===== src/rtl/boot_loader.sv =====
// Stream-driven preloader for the MIPS CPU memories: parses framed bytes into imem/dmem
// byte writes, holds the CPU in reset while loading, then runs it for a bounded window.
module boot_loader #(
  parameter int ADDR_W     = 16,
  parameter int IMEM_DEPTH = 256,
  parameter int DMEM_DEPTH = 256,
  parameter int RUN_CYCLES = 500
) (
  input  logic              clk,
  input  logic              reset,
  input  logic              in_valid,
  output logic              in_ready,
  input  logic [7:0]        in_data,
  output logic              imem_we,
  output logic              dmem_we,
  output logic [ADDR_W-1:0] mem_addr,
  output logic [7:0]        mem_wdata,
  output logic              cpu_reset,
  output logic              running,
  output logic              done,
  output logic              err,
  output logic [15:0]       bytes_written
);

  typedef enum logic [2:0] {
    S_HDR, S_A_HI, S_A_LO, S_L_HI, S_L_LO, S_DATA, S_RUN, S_DONE
  } state_t;

  state_t            state_q, state_d;
  logic              tgt_q, tgt_d;
  logic [7:0]        ahi_q, ahi_d;
  logic [ADDR_W-1:0] addr_q, addr_d;
  logic [15:0]       len_q, len_d;
  logic [31:0]       run_q, run_d;
  logic              imem_we_q, imem_we_d;
  logic              dmem_we_q, dmem_we_d;
  logic [ADDR_W-1:0] mem_addr_q, mem_addr_d;
  logic [7:0]        wdata_q, wdata_d;
  logic              cpu_reset_q, cpu_reset_d;
  logic              running_q, running_d;
  logic              done_q, done_d;
  logic              err_q, err_d;
  logic [15:0]       bytes_q, bytes_d;
  logic              accepting;
  logic              xfer;
  logic              in_range;

  // Every parsing state accepts bytes; RUN and DONE never do.
  assign accepting = (state_q != S_RUN) && (state_q != S_DONE);
  assign in_ready  = accepting && !reset;
  assign xfer      = in_valid && in_ready;
  assign in_range  = tgt_q ? (32'(addr_q) < 32'(DMEM_DEPTH))
                           : (32'(addr_q) < 32'(IMEM_DEPTH));

  always_comb begin
    state_d     = state_q;
    tgt_d       = tgt_q;
    ahi_d       = ahi_q;
    addr_d      = addr_q;
    len_d       = len_q;
    run_d       = run_q;
    imem_we_d   = 1'b0;
    dmem_we_d   = 1'b0;
    mem_addr_d  = mem_addr_q;
    wdata_d     = wdata_q;
    cpu_reset_d = cpu_reset_q;
    running_d   = running_q;
    done_d      = done_q;
    err_d       = err_q;
    bytes_d     = bytes_q;
    case (state_q)
      S_HDR: if (xfer) begin
        if (in_data == 8'h00 || in_data == 8'h01) begin
          tgt_d   = in_data[0];
          state_d = S_A_HI;
        end else if (in_data == 8'hFF) begin
          state_d     = S_RUN;
          cpu_reset_d = 1'b0;
          running_d   = 1'b1;
          run_d       = '0;
        end else begin
          err_d = 1'b1;
        end
      end
      S_A_HI: if (xfer) begin
        ahi_d   = in_data;
        state_d = S_A_LO;
      end
      S_A_LO: if (xfer) begin
        addr_d  = ADDR_W'({ahi_q, in_data});
        state_d = S_L_HI;
      end
      S_L_HI: if (xfer) begin
        len_d   = {in_data, 8'h00};
        state_d = S_L_LO;
      end
      S_L_LO: if (xfer) begin
        len_d   = {len_q[15:8], in_data};
        state_d = ({len_q[15:8], in_data} == 16'd0) ? S_HDR : S_DATA;
      end
      S_DATA: if (xfer) begin
        mem_addr_d = addr_q;
        wdata_d    = in_data;
        // Out-of-range bytes are swallowed but still advance the address.
        if (in_range) begin
          imem_we_d = ~tgt_q;
          dmem_we_d = tgt_q;
          if (bytes_q != 16'hFFFF) bytes_d = bytes_q + 16'd1;
        end else begin
          err_d = 1'b1;
        end
        addr_d = addr_q + ADDR_W'(1);
        len_d  = len_q - 16'd1;
        if (len_q == 16'd1) state_d = S_HDR;
      end
      S_RUN: begin
        run_d = run_q + 32'd1;
        if (RUN_CYCLES != 0 && run_d == 32'(RUN_CYCLES)) begin
          state_d     = S_DONE;
          done_d      = 1'b1;
          running_d   = 1'b0;
          cpu_reset_d = 1'b1;
        end
      end
      S_DONE: ;
      default: state_d = S_HDR;
    endcase
  end

  always_ff @(posedge clk or posedge reset) begin
    if (reset) begin
      state_q     <= S_HDR;
      tgt_q       <= 1'b0;
      ahi_q       <= '0;
      addr_q      <= '0;
      len_q       <= '0;
      run_q       <= '0;
      imem_we_q   <= 1'b0;
      dmem_we_q   <= 1'b0;
      mem_addr_q  <= '0;
      wdata_q     <= '0;
      cpu_reset_q <= 1'b1;
      running_q   <= 1'b0;
      done_q      <= 1'b0;
      err_q       <= 1'b0;
      bytes_q     <= '0;
    end else begin
      state_q     <= state_d;
      tgt_q       <= tgt_d;
      ahi_q       <= ahi_d;
      addr_q      <= addr_d;
      len_q       <= len_d;
      run_q       <= run_d;
      imem_we_q   <= imem_we_d;
      dmem_we_q   <= dmem_we_d;
      mem_addr_q  <= mem_addr_d;
      wdata_q     <= wdata_d;
      cpu_reset_q <= cpu_reset_d;
      running_q   <= running_d;
      done_q      <= done_d;
      err_q       <= err_d;
      bytes_q     <= bytes_d;
    end
  end

  assign imem_we       = imem_we_q;
  assign dmem_we       = dmem_we_q;
  assign mem_addr      = mem_addr_q;
  assign mem_wdata     = wdata_q;
  assign cpu_reset     = cpu_reset_q;
  assign running       = running_q;
  assign done          = done_q;
  assign err           = err_q;
  assign bytes_written = bytes_q;

endmodule

===== config.mk =====
export PLATFORM = asap7
export DESIGN_NAME = boot_loader
export DESIGN_NICKNAME = d
export VERILOG_FILES = /design/src/rtl/boot_loader.sv
export SDC_FILE = /design/constraint.sdc
export NUM_CORES = 1
export LEC_CHECK = 0
export BUFFER_PORTS_ARGS = -buffer_cell BUFx2_ASAP7_75t_R
export CAP_MARGIN = 5
export CORE_MARGIN = 1
export CORE_UTILIZATION = 61
export CORNER = TC
export CTS_CLUSTER_DIAMETER = 25
export CTS_CLUSTER_SIZE = 28
export DETAILED_ROUTE_END_ITERATION = 8
export PLACE_DENSITY = 0.88
export SETUP_SLACK_MARGIN = 50.0
export SYNTH_ARGS = -nofsm -noshare
export SYNTH_HDL_FRONTEND = slang
export SYNTH_SLANG_ARGS = --single-unit
export TNS_END_PERCENT = 20

===== constraint.sdc =====
# times in ps, capacitances in fF
create_clock -name clk -period 760 [get_ports clk]
set_clock_uncertainty 5 [all_clocks]
set_input_delay 38 -clock clk [delete_from_list [all_inputs] [get_ports clk]]
set_output_delay 38 -clock clk [all_outputs]
set_load 2 [all_outputs]

* After elaboration in Yosys (flattened, before gate mapping)
Index checks and enable logic that the tools add are counted.
Cells by class: magnitude comparators 1, reduce and logical (&&, ||, !) cells 26, equal/unequal tests 26, mux-type cells 45, $add $sub $neg 4, bitwise operators 2
Operator list (count):
- 32-bit two-way mux | 3
- 16-bit two-way mux | 4
- 32-bit case mux with 2 select lines | 1
- 16-bit case mux with 3 select lines | 1
- 3-bit two-way mux | 11
- 16-bit by 1-bit adder with 16-bit output, second input constant | 2
- 32-bit by 1-bit adder with 32-bit output, second input constant | 1
- 32-bit by 9-bit equality test with 1-bit output, second input constant | 1
- 16-bit case mux with 2 select lines | 1
- 2-bit != test, second input constant | 12
- 3-bit case mux with 7 select lines | 1
- 1-bit two-way mux | 19
- 16-bit by 1-bit equality test with 1-bit output, second input constant | 1
- 16-bit zero test | 1
- 16-bit by 9-bit less-than comparator with 1-bit output, second input constant | 1
- 16-bit != test, second input constant | 1
- 4-bit AND reduction | 4
- 16-bit by 1-bit subtractor with 16-bit output, second input constant | 1
- 10-bit AND reduction | 1
- 3-bit equality test, second input constant | 3
- 3-bit != test, second input constant | 3
- 8-bit by 1-bit equality test with 1-bit output, second input constant | 1
- 8-bit equality test, second input constant | 1
- 8-bit zero test | 1
- 16 further kinds | 28
Storage, ports and cells: logic and storage cells 120, input port bits 11, flip-flop bits (word level) 122

* Longest topological paths before layout
Gate-level depths: netlist of the first run.
word-level depth 6, depth in mapped cells 12, mapped depth without buffers 8

* Worst setup path after synthesis of the first run
Ideal clock, no wire load.
kind input-to-reg, start input reset, end register bytes_q[6] (netlist: bytes_written[6]), data required time 736.1 ps, arrival time 693.6 ps, path slack 42.6 ps, stages on the path 9, path buffers 2, cell sequence INVx1 OA211x2 BUFx2 NAND2x1 OR2x2 AO21x1 BUFx2 OR4x1 XNOR2x2
Between the ends: cells in the longest elaborated chain, start to end 4
Ends and longest elaborated chain:
- from (decl) | RTL line 10 | input logic reset,
- 1-bit zero test (no line)
- 1-bit logical AND | RTL line 50 | assign in_ready = accepting && !reset;
- 1-bit logical AND | RTL line 51 | assign xfer = in_valid && in_ready;
- 4-bit AND reduction (no line)
- to (signal assigned) | RTL line 162 | bytes_q <= bytes_d;
- to (decl) | RTL line 43 | logic [15:0] bytes_q, bytes_d;
No other way between the ends. A chain may end at the register's enable or synchronous reset.

* Worst setup path in the final report of the first run
start register run_q[0], end register state_q[1]
Between the ends: cells in the longest elaborated chain, start to end 4
Ends and longest elaborated chain:
- from (decl) | RTL line 34 | logic [31:0] run_q, run_d;
- from (signal assigned) | RTL line 153 | run_q <= run_d;
- 32-bit by 1-bit adder with 32-bit output | RTL line 117 | run_d = run_q + 32'd1;
- 32-bit by 9-bit equality test with 1-bit output | RTL line 118 | if (RUN_CYCLES != 0 && run_d == 32'(RUN_CYCLES)) begin
- 2-bit != test (no line)
- 10-bit AND reduction (no line)
- to (signal assigned) | RTL line 148 | state_q <= state_d;
- to (decl) | RTL line 29 | state_t state_q, state_d;
No other way between the ends.

==> results of run 1 <==
[stage by stage]
stage	utilization [%]	cell area [um2]
global placement	67.61	114.5
detailed placement	67.61	114.5
global route	71.22	120.6
floorplan	-	110.7
finish	71.22	120.6
CTS	71.13	120.5
[cell usage after synthesis, types with 14 or more instances]
master	number	area, um2
INVx1	87	3.805
OR4x1	33	3.368
BUFx2	39	2.843
XNOR2x2	18	2.887
AND4x1	14	1.429
NAND2x1	41	3.587
OA21x2	70	7.144
OR2x2	25	2.187
OAI21x1	30	3.499
AND2x2	17	1.487
OR3x1	42	3.674
AND3x1	22	1.925
AO22x1	18	2.362
AO21x1	60	5.249
NOR2x1	31	2.712
DFFASRHQNx1	122	46.25
[cells by family after synthesis]
group / count (synthesis)
buffers and inverters: 130
other: 1
flip-flops: 122
AO/OA/AOI/OAI: 236
AND/OR/NAND/NOR: 240
XOR/XNOR: 18
[critical path, stage by stage (launching register included)]
cell and delay, ps:
DFFASRHQNx1 84, OR4x1 73, OR4x1 108, OR3x2 66, OAI22x1 17, AND4x2 44
AO31x2 25, AND2x2 21, AO32x2 27
[final cells by class]
| class | instances | area [um2] |
|---|---|---|
| clock buffer | 25 | 4.753 |
| fill | 845 | 48.74 |
| timing repair buffer | 71 | 5.293 |
| inverter | 87 | 3.835 |
| clock inverter | 7 | 0.6269 |
| sequential | 122 | 46.25 |
| multi-input combinational | 494 | 51.73 |
| tie | 122 | 5.336 |
| tap | 96 | 2.799 |
[sequential cells by signal, indices dropped and copies added, names as in the netlist]
register / count
bytes_written: 16
done: 1
dmem_we: 1
ahi_q: 8
addr_q: 16
tgt_q: 1
err: 1
run_q: 32
cpu_reset: 1
mem_wdata: 8
mem_addr: 16
running: 1
imem_we: 1
state_q: 3
len_q: 16
[worst max path at each step]
| stage | start | endpoint | slack [ps] | depth (start not counted) |
|---|---|---|---|---|
| floorplan | reset | bytes_written[6]$_DFFE_PP0P_ | 249 | 9 |
| global placement | run_q[0]$_DFFE_PP0P_ | state_q[1]$_DFFE_PP0P_ | 281 | 8 |
| detailed placement | run_q[0]$_DFFE_PP0P_ | cpu_reset$_DFFE_PP1P_ | 274 | 7 |
| CTS | run_q[0]$_DFFE_PP0P_ | state_q[1]$_DFFE_PP0P_ | 271 | 8 |
| global route | run_q[0]$_DFFE_PP0P_ | state_q[1]$_DFFE_PP0P_ | 255 | 8 |
| finish | run_q[0]$_DFFE_PP0P_ | state_q[1]$_DFFE_PP0P_ | 265 | 8 |
[per-layer routing]
| metal | vias up | routed length (um) | GRT usage (%) | share of wire [%] |
|---|---|---|---|---|
| M1 | 2845 | - | - | - |
| M2 | 4185 | 684 | 25.41 | 34 |
| M3 | 554 | 1028 | 22.62 | 52 |
| M4 | 55 | 241 | 2.997 | 12 |
| M5 | 0 | 38 | 2.020 | 1.9 |
| M6 | 0 | 0 | 0 | 0 |
| M7 | - | 0 | 0 | 0 |
[power by group through the flow]
stage                     logic (mW)  clock network, mW  registers (mW)
final                          0.335              0.213           0.317
after global routing           0.351              0.220           0.322
after CTS                      0.334              0.214           0.316
after detailed placement       0.332                  0           0.319
after global placement         0.328                  0           0.318
after floorplan                0.311                  0           0.296
[what timing repair did]
action,CTS,global route
gates resized for setup,0,0
endpoints found under the hold margin,13,14
hold buffers,8,2
==> flow_summary.toml, run 1 <==
[run_status]
status = "completed"

[clock_network]
clock_path_buffers = 2
cts_tree = "built"
clk_latency_ps = 84
cts.sinks = 122
ctsRootBufferMaster = "BUFx4"
numCtsBuffers = 17
postCtsSetupBuffers = 0
clk_pin_slew_worst_paths_ps = 15
htreeDepth = 4

[timing]
worstMarginPinSlew_ps = 254.7
hold_ws_ps = 3.246
min_period_ps = 494.8
finalSetupViolCount = 0
maxSlewHeadroom_pct = 20.42
hold_violations = 0
finalCritPeriodShare_pct = 65.11
setup_ws_ps = 265.2
fmax_mhz = 2021
rsz0062_at_grt = "no"
fin_tns_setup_ps = 0
drv_slew = 0

[pwr]
combPwrFrac_pct = 38.7
totalPowerFinal_mw = 0.8651
leakage_nw = 86.92
p_int_mw = 0.5345
p_sw_share_pct = 38.20
clockPowerShare_pct = 24.6
p_switching_mw = 0.3305
seqPwrFrac_pct = 36.7
ir_drop_v = 0.002285
power_density_mw_per_mm2 = 7172

[critical_path]
critPathCaptureType = "flop"
startpoint_type = "flop"
path_max_fanout = 19
r2r_cells = 8
timing.rr.start = "run_q[0]$_DFFE_PP0P_"
required_ps = 818
timing.rr.end = "state_q[1]$_DFFE_PP0P_"
critical_path_arrival_ps = 553
crit_type = "flop to flop"
rrSetupSlack_ps = 265

[layout]
area_delta_synth_final_pct = 14.47
final_cell_mix = "122 x DFFASRHQNx1, 122 x TIEHIx1, 86 x INVx1"
fin_cells = 1024
nNetsFinal = 926
n_antenna_cell = 0
layout-drive-gt1-share_pct = 27.59

[synth]
async_reset_ff_share_pct = 100.0
ys_ff_latch = 122
syn_area_um2 = 105.4
synth-xor-area-share_pct = 2.740
syn_area_per_cell_um2 = 0.1411
synth_comb_area_leader = "compound AO/OA/AOI/OAI gates"
synth-simple-area-share_pct = 21.23
yosysSeqAreaShare_pct = 43.89
synth_cell_types = 36
synth-adder-area-share_pct = 0
synth_compound_gate_area_share_pct = 25.13
yosys_warnings = 1
postSynthCellCount = 747
synth-main-ff-cell = "DFFASRHQNx1"

[floorplanning]
ios = 58
dieArea_um2 = 229.3
initial_core_util_pct = 62.22
rows = 48
die_w_um = 15.14
core_area_um2 = 169.4
die_y_um = 15.14

[place]
routabilityCongestion = 0.5801
port_buffers = 57
dp_cells = 982
place_ws_ps = 274.5
dpl.hpwl_mm = 1.336

[worst_hold_path]
holdPathStages = 3
hold_path.startpoint = "in_data[0]"
min_to = "tgt_q$_DFFE_PP0P_"
hp-class = "input port to flop"

[global_routing]
track_usage_pct = 10.87
grt_pass1_wl_mm = 3.277
grt_max_degree = 123
gr-total-overflow = 0
grt_pass1_vias = 6785

[routing]
wl_per_cell_um = 1.946
via_per_inst = 7.460
drtPass1Iterations = 4
dr_total_vias = 7639
ant_nets = 0
wl_mm = 1.993
drc_errors = 0
drt_iter0_drc = 233

[job]
drv_cap = 0
Note: power is estimated with default switching activity, not from simulation.
==> inputs of run 2 (changes only) <==
- CORE_UTILIZATION: 61 -> 55
- PLACE_DENSITY: 0.88 -> 0.84
- clock period: 760 -> 420 ps (I/O delays scaled with it)
==> run 2 against run 1 <==
Critical path depth rose by 1. Flip-flop and latch count is the same. Final cell count rose by 9.0%. Final area grew 6.5%. Maximum frequency increased by 26%. Via count increased by 7.6%. Utilization down 2.1 points. Sequential share of layout area fell by 2.3 points. Wire length grew 12%. Non-clock buffer count is 88 higher. Sequential power up 71%. First-iteration DRC count shrank 3.9%. Critical path type unchanged. Largest cell class unchanged. Highest routed layer unchanged.
==> flow_summary.toml, run 2 (synthesis results as in run 1) <==
[run_status]
status = "completed"

[layout]
largest_reg_flops = 32
n_antenna_cell = 0
fin_cells = 1116
nNetsFinal = 1014
final_cell_mix = "122 x DFFASRHQNx1, 122 x TIEHIx1, 86 x INVx1"
largest_register = "run_q"
post-route-util_pct = 69.11
layout-drive-gt1-share_pct = 34.06
fillers = 876
area_delta_synth_final_pct = 21.93

[critical_path]
required_ps = 477
critPathMostFrequentCell = "OR4x1"
path_max_fanout = 5
timing.rr.start = "run_q[8]$_DFFE_PP0P_"
crit_type = "flop to flop"
startpoint_type = "flop"
max_stage_delay_ps = 67
critical_path_arrival_ps = 448
critPathCaptureType = "flop"
timing.rr.end = "state_q[1]$_DFFE_PP0P_"
r2r_cells = 9
crit_chain = "OR4x1, OR4x1, BUFx6f, NOR2x1, OA222x2, AND4x2, AO31x2, AND2x2, AO32x2"
crit_path_top_delay_cell = "DFFASRHQNx1"
rrSetupSlack_ps = 29

[global_routing]
track_usage_pct = 10.89
gr-total-overflow = 0
grt_pass1_vias = 7259
grt_max_degree = 123
grt_pass1_wl_mm = 3.553

[routing]
via_per_inst = 7.364
drc_errors = 0
wl_per_cell_um = 2.007
wl_mm = 2.240
drtPass1Iterations = 4
drt_iter0_drc = 224
ant_nets = 0
dr_total_vias = 8218

[pwr]
ir_drop_v = 0.004832
totalPowerFinal_mw = 1.611
leakage_nw = 101.9
power_density_mw_per_mm2 = 12540

[floorplanning]
rows = 50
die_y_um = 15.84
initial_core_util_pct = 56.68
core_area_um2 = 185.9
ios = 58
dieArea_um2 = 250.9
die_w_um = 15.84

[place]
dpl.hpwl_mm = 1.443
routabilityCongestion = 0.5730
dp_cells = 1026
port_buffers = 57

[timing]
worstMarginPinSlew_ps = 211.9
hold_ws_ps = 3.364
drv_slew = 0
fmax_mhz = 2556
maxSlewHeadroom_pct = 33.78
hold_violations = 0
finalCritPeriodShare_pct = 93.14
min_period_ps = 391.2
fin_tns_setup_ps = 0
rsz0062_at_grt = "yes"
finalSetupViolCount = 0

[clock_network]
htreeDepth = 4
cts.sinks = 122
ctsRootBufferMaster = "BUFx4"
clock_path_buffers = 2
clk_pin_slew_worst_paths_ps = 16
numCtsBuffers = 17
clk_latency_ps = 86
cts_tree = "built"

[job]
drv_cap = 0

[worst_hold_path]
hp-class = "input port to asynchronous set/reset pin"
-- run 2: cell count changes in the layout (fill, tap and decap cells not counted), sizes merged --
cell,change
INV,+4
BUF,+83
CKINVDC,+1
-- run 2: worst max-delay path by stage --
stage | start | endpoint | slack, ps
2_1_floorplan | run_q[1]$_DFFE_PP0P_ | state_q[1]$_DFFE_PP0P_ | 9
3_3_place_gp | run_q[9]$_DFFE_PP0P_ | state_q[1]$_DFFE_PP0P_ | 23
3_5_place_dp | run_q[9]$_DFFE_PP0P_ | state_q[1]$_DFFE_PP0P_ | 20
4_1_cts | addr_q[2]$_DFFE_PP0P_ | addr_q[15]$_DFFE_PP0P_ | 28
5_1_grt | run_q[8]$_DFFE_PP0P_ | state_q[1]$_DFFE_PP0P_ | 23
6_report | run_q[8]$_DFFE_PP0P_ | state_q[1]$_DFFE_PP0P_ | 29
-- run 2: critical path, delay by kind of cell, from the launching register on --
| kind | cells | cell delay [ps] |
|---|---|---|
| AND/OR/NAND/NOR | 5 | 177 |
| AO/OA/AOI/OAI | 3 | 88 |
| flip-flops | 1 | 67 |
| buffers and inverters | 1 | 27 |
-- run 2: area by class of cell --
type | count | area (um2) | share of cell area (%)
Clock inverter | 12 | 1.268 | 0.9873
Timing Repair Buffer | 159 | 13.05 | 10.16
Sequential cell | 122 | 46.25 | 36.00
Tie cell | 122 | 5.336 | 4.153
Clock buffer | 20 | 3.951 | 3.075
Tap cell | 100 | 2.916 | 2.270
Multi-Input combinational cell | 494 | 51.85 | 40.35
Inverter | 87 | 3.864 | 3.007
-- run 2: report_power, final --
group / internal, mW / switching [mW]
Clock: 0.208 / 0.156
Sequential: 0.448 / 0.0925
Combinational: 0.327 / 0.380
-- run 2: layer usage --
layer  global-route usage (%)  up-vias  wire length [um]
M6                          0        0                 0
M4                      2.417       53               270
M3                      23.62      605              1201
M1                          -     3021                 -
M7                          0        -                 0
M5                      2.297        0                44
M2                      24.55     4539               723
-- run 2: repair_timing --
action                                  in CTS  in global routing
setup buffers                               21                 10
hold buffers                                21                  4
resized for setup                            3                  2
pin swaps                                   17                 16
gates cloned                                 2                  0
endpoints found under the hold margin      138                  7
endpoints found under the setup margin      18                 22
-- run 2: per-stage QoR --
| step | cell area (um2) | setup WS (ps) |
|---|---|---|
| CTS | 127.2 | 28.33 |
| floorplan | 110.7 | 8.531 |
| detailed placement | 118.4 | 20.38 |
| global placement | 118.4 | 22.95 |
| global route | 128.5 | 22.99 |
| finish | 128.5 | 28.82 |
==> inputs of run 3 (changes only) <==
- GPL_TIMING_DRIVEN: default -> 0
==> run 3 against run 2 <==
Flip-flop and latch count did not move. Register-to-register slack lost 27 ps. Final area down 0.70%. Wire length grew 2.2%. Non-clock buffer count fell by 6. Combinational power grew 2%. Total power down 0.53%. Setup slack worse by 27 ps. Largest cell class unchanged. Largest power group unchanged.
==> flow_summary.toml, run 3 (synthesis results as in run 1) <==
[global_routing]
grt_pass1_vias = 7160
grt_max_degree = 122
track_usage_pct = 11.05
grt_pass1_wl_mm = 3.557
gr-total-overflow = 0
global_route.usage.m2_pct = 24.84
grt-busiest-layer = "M2"
grt_util_m3_pct = 23.97
use_m4_pct = 2.417

[layout]
final_cell_mix = "122 x BUFx2, 122 x DFFASRHQNx1, 122 x TIEHIx1"
largest_reg_flops = 32
area_delta_synth_final_pct = 21.07
nNetsFinal = 1008
stdcell_area_um2 = 127.6
largest_register = "run_q"
layout-drive-gt1-share_pct = 34.16
n_antenna_cell = 0

[critical_path]
timing.rr.start = "run_q[0]$_DFFE_PP0P_"
crit_path_top_delay_cell = "DFFASRHQNx1"
path_max_fanout = 5
crit_type = "flop to flop"
startpoint_type = "flop"
critPathCaptureType = "flop"
critPathMostFrequentCell = "BUFx6f"
timing.rr.end = "state_q[1]$_DFFE_PP0P_"
max_stage_delay_ps = 61
required_ps = 479
rrSetupSlack_ps = 2
critical_path_arrival_ps = 477
r2r_cells = 12
crit_chain = "BUFx6f, OR4x1, BUFx6f, OR4x1, BUFx6f, BUFx12f, NOR3x1, OA222x2, AND4x2, AO31x2, AND2x2, AO32x2"

[timing]
finalSetupViolCount = 0
hold_ws_ps = 4.174
min_period_ps = 417.9
maxSlewHeadroom_pct = 24.92
hold_violations = 0
rsz0062_at_grt = "yes"
worstMarginPinSlew_ps = 240.3
fmax_mhz = 2393
finalCritPeriodShare_pct = 99.50
drv_slew = 0

[clock_network]
cts.sinks = 122
clk_pin_slew_worst_paths_ps = 17
clock_path_buffers = 2
htreeDepth = 4
numCtsBuffers = 17
clk_latency_ps = 86
cts_tree = "built"
ctsRootBufferMaster = "BUFx4"

[routing]
dr_total_vias = 8141
drc_errors = 0
drt_iter0_drc = 177
ant_nets = 0
wl_per_cell_um = 2.062
via_per_inst = 7.334
drtPass1Iterations = 4
wl_mm = 2.289

[pwr]
leakage_nw = 98.15
power_density_mw_per_mm2 = 12560
ir_drop_v = 0.004807

[place]
port_buffers = 57
routabilityCongestion = 0.5843
dpl.hpwl_mm = 1.501
placed_area_um2 = 117.8

[worst_hold_path]
min_to = "mem_wdata[4]$_DFFE_PP0P_"
hold_path.startpoint = "in_data[4]"
hp-class = "input port to flop"
holdPathStages = 4

[floorplanning]
rows = 50
initial_core_util_pct = 56.68
core_area_um2 = 185.9
die_y_um = 15.84
dieArea_um2 = 250.9
ios = 58
die_w_um = 15.84

[job]
drv_cap = 0

[run_status]
status = "completed"
## run 3: cell types whose count changed in the layout (fill, tap and decap cells not counted), moves of 2 or more
cell    previous run  this run
NOR2x2             0         5
INVx5              4         6
BUFx10            18        16
BUFx2             83       122
NOR2x1            31        26
BUFx3             70        24
INVx4              4         2
## run 3: how the worst max path moves through the flow
stage	from	end	slack, ps	cells past startpoint
finish	run_q[0]$_DFFE_PP0P_	state_q[1]$_DFFE_PP0P_	2	12
global route	run_q[0]$_DFFE_PP0P_	state_q[1]$_DFFE_PP0P_	-4	12
CTS	run_q[0]$_DFFE_PP0P_	state_q[1]$_DFFE_PP0P_	6	12
detailed placement	run_q[1]$_DFFE_PP0P_	state_q[1]$_DFFE_PP0P_	-14	11
global placement	run_q[1]$_DFFE_PP0P_	state_q[1]$_DFFE_PP0P_	-12	11
floorplan	run_q[1]$_DFFE_PP0P_	state_q[1]$_DFFE_PP0P_	9	11
## run 3: report_power, final
part	internal [mW]	switching [mW]
combinational	0.327	0.393
sequential	0.448	0.0882
clock	0.186	0.159
total	0.962	0.641
## run 3: layout make-up
| type | count | area, um2 |
|---|---|---|
| fill | 930 | 58.32 |
| multi-input combinational | 494 | 52.05 |
| sequential | 122 | 46.25 |
| timing repair buffer | 110 | 8.646 |
| tie | 122 | 5.336 |
| inverter | 87 | 3.864 |
| buffer | 43 | 3.630 |
| clock buffer | 19 | 3.514 |
| tap | 100 | 2.916 |
| clock inverter | 13 | 1.371 |
## run 3: routing by layer
metal  share of wire, %  wire length, um
M4                   13              298
M7                    0                0
M5                  2.0               45
M3                   53             1204
M6                    0                0
M2                   32              741
## run 3: per-stage QoR
stage | power (mW) | std cells | setup WS (ps) | setup TNS, ps | util [%]
floorplan | 1.097 | 868 | 8.531 | 0 | -
global placement | 1.217 | 1025 | -11.76 | -56.20 | 63.37
detailed placement | 1.225 | 1025 | -14.13 | -75.53 | 63.37
CTS | 1.587 | 1104 | 5.617 | 0 | 68.17
global route | 1.649 | 1110 | -3.583 | -4.659 | 68.63
finish | 1.603 | 1110 | 2.110 | 0 | 68.63
## run 3: what timing repair did
item,CTS,global route
hold buffers,25,2
pin swaps,7,36
endpoints found under the setup margin,29,36
hold endpoints to repair,162,2
setup buffers,21,4
cloned,1,0
## run 3: worst max-delay path, delay by kind of cell (launching register included)
| kind | cells | cell delay, ps |
|---|---|---|
| AND/OR/NAND/NOR | 5 | 149 |
| AO/OA/AOI/OAI | 3 | 91 |
| buffers and inverters | 4 | 86 |
| flip-flops | 1 | 61 |
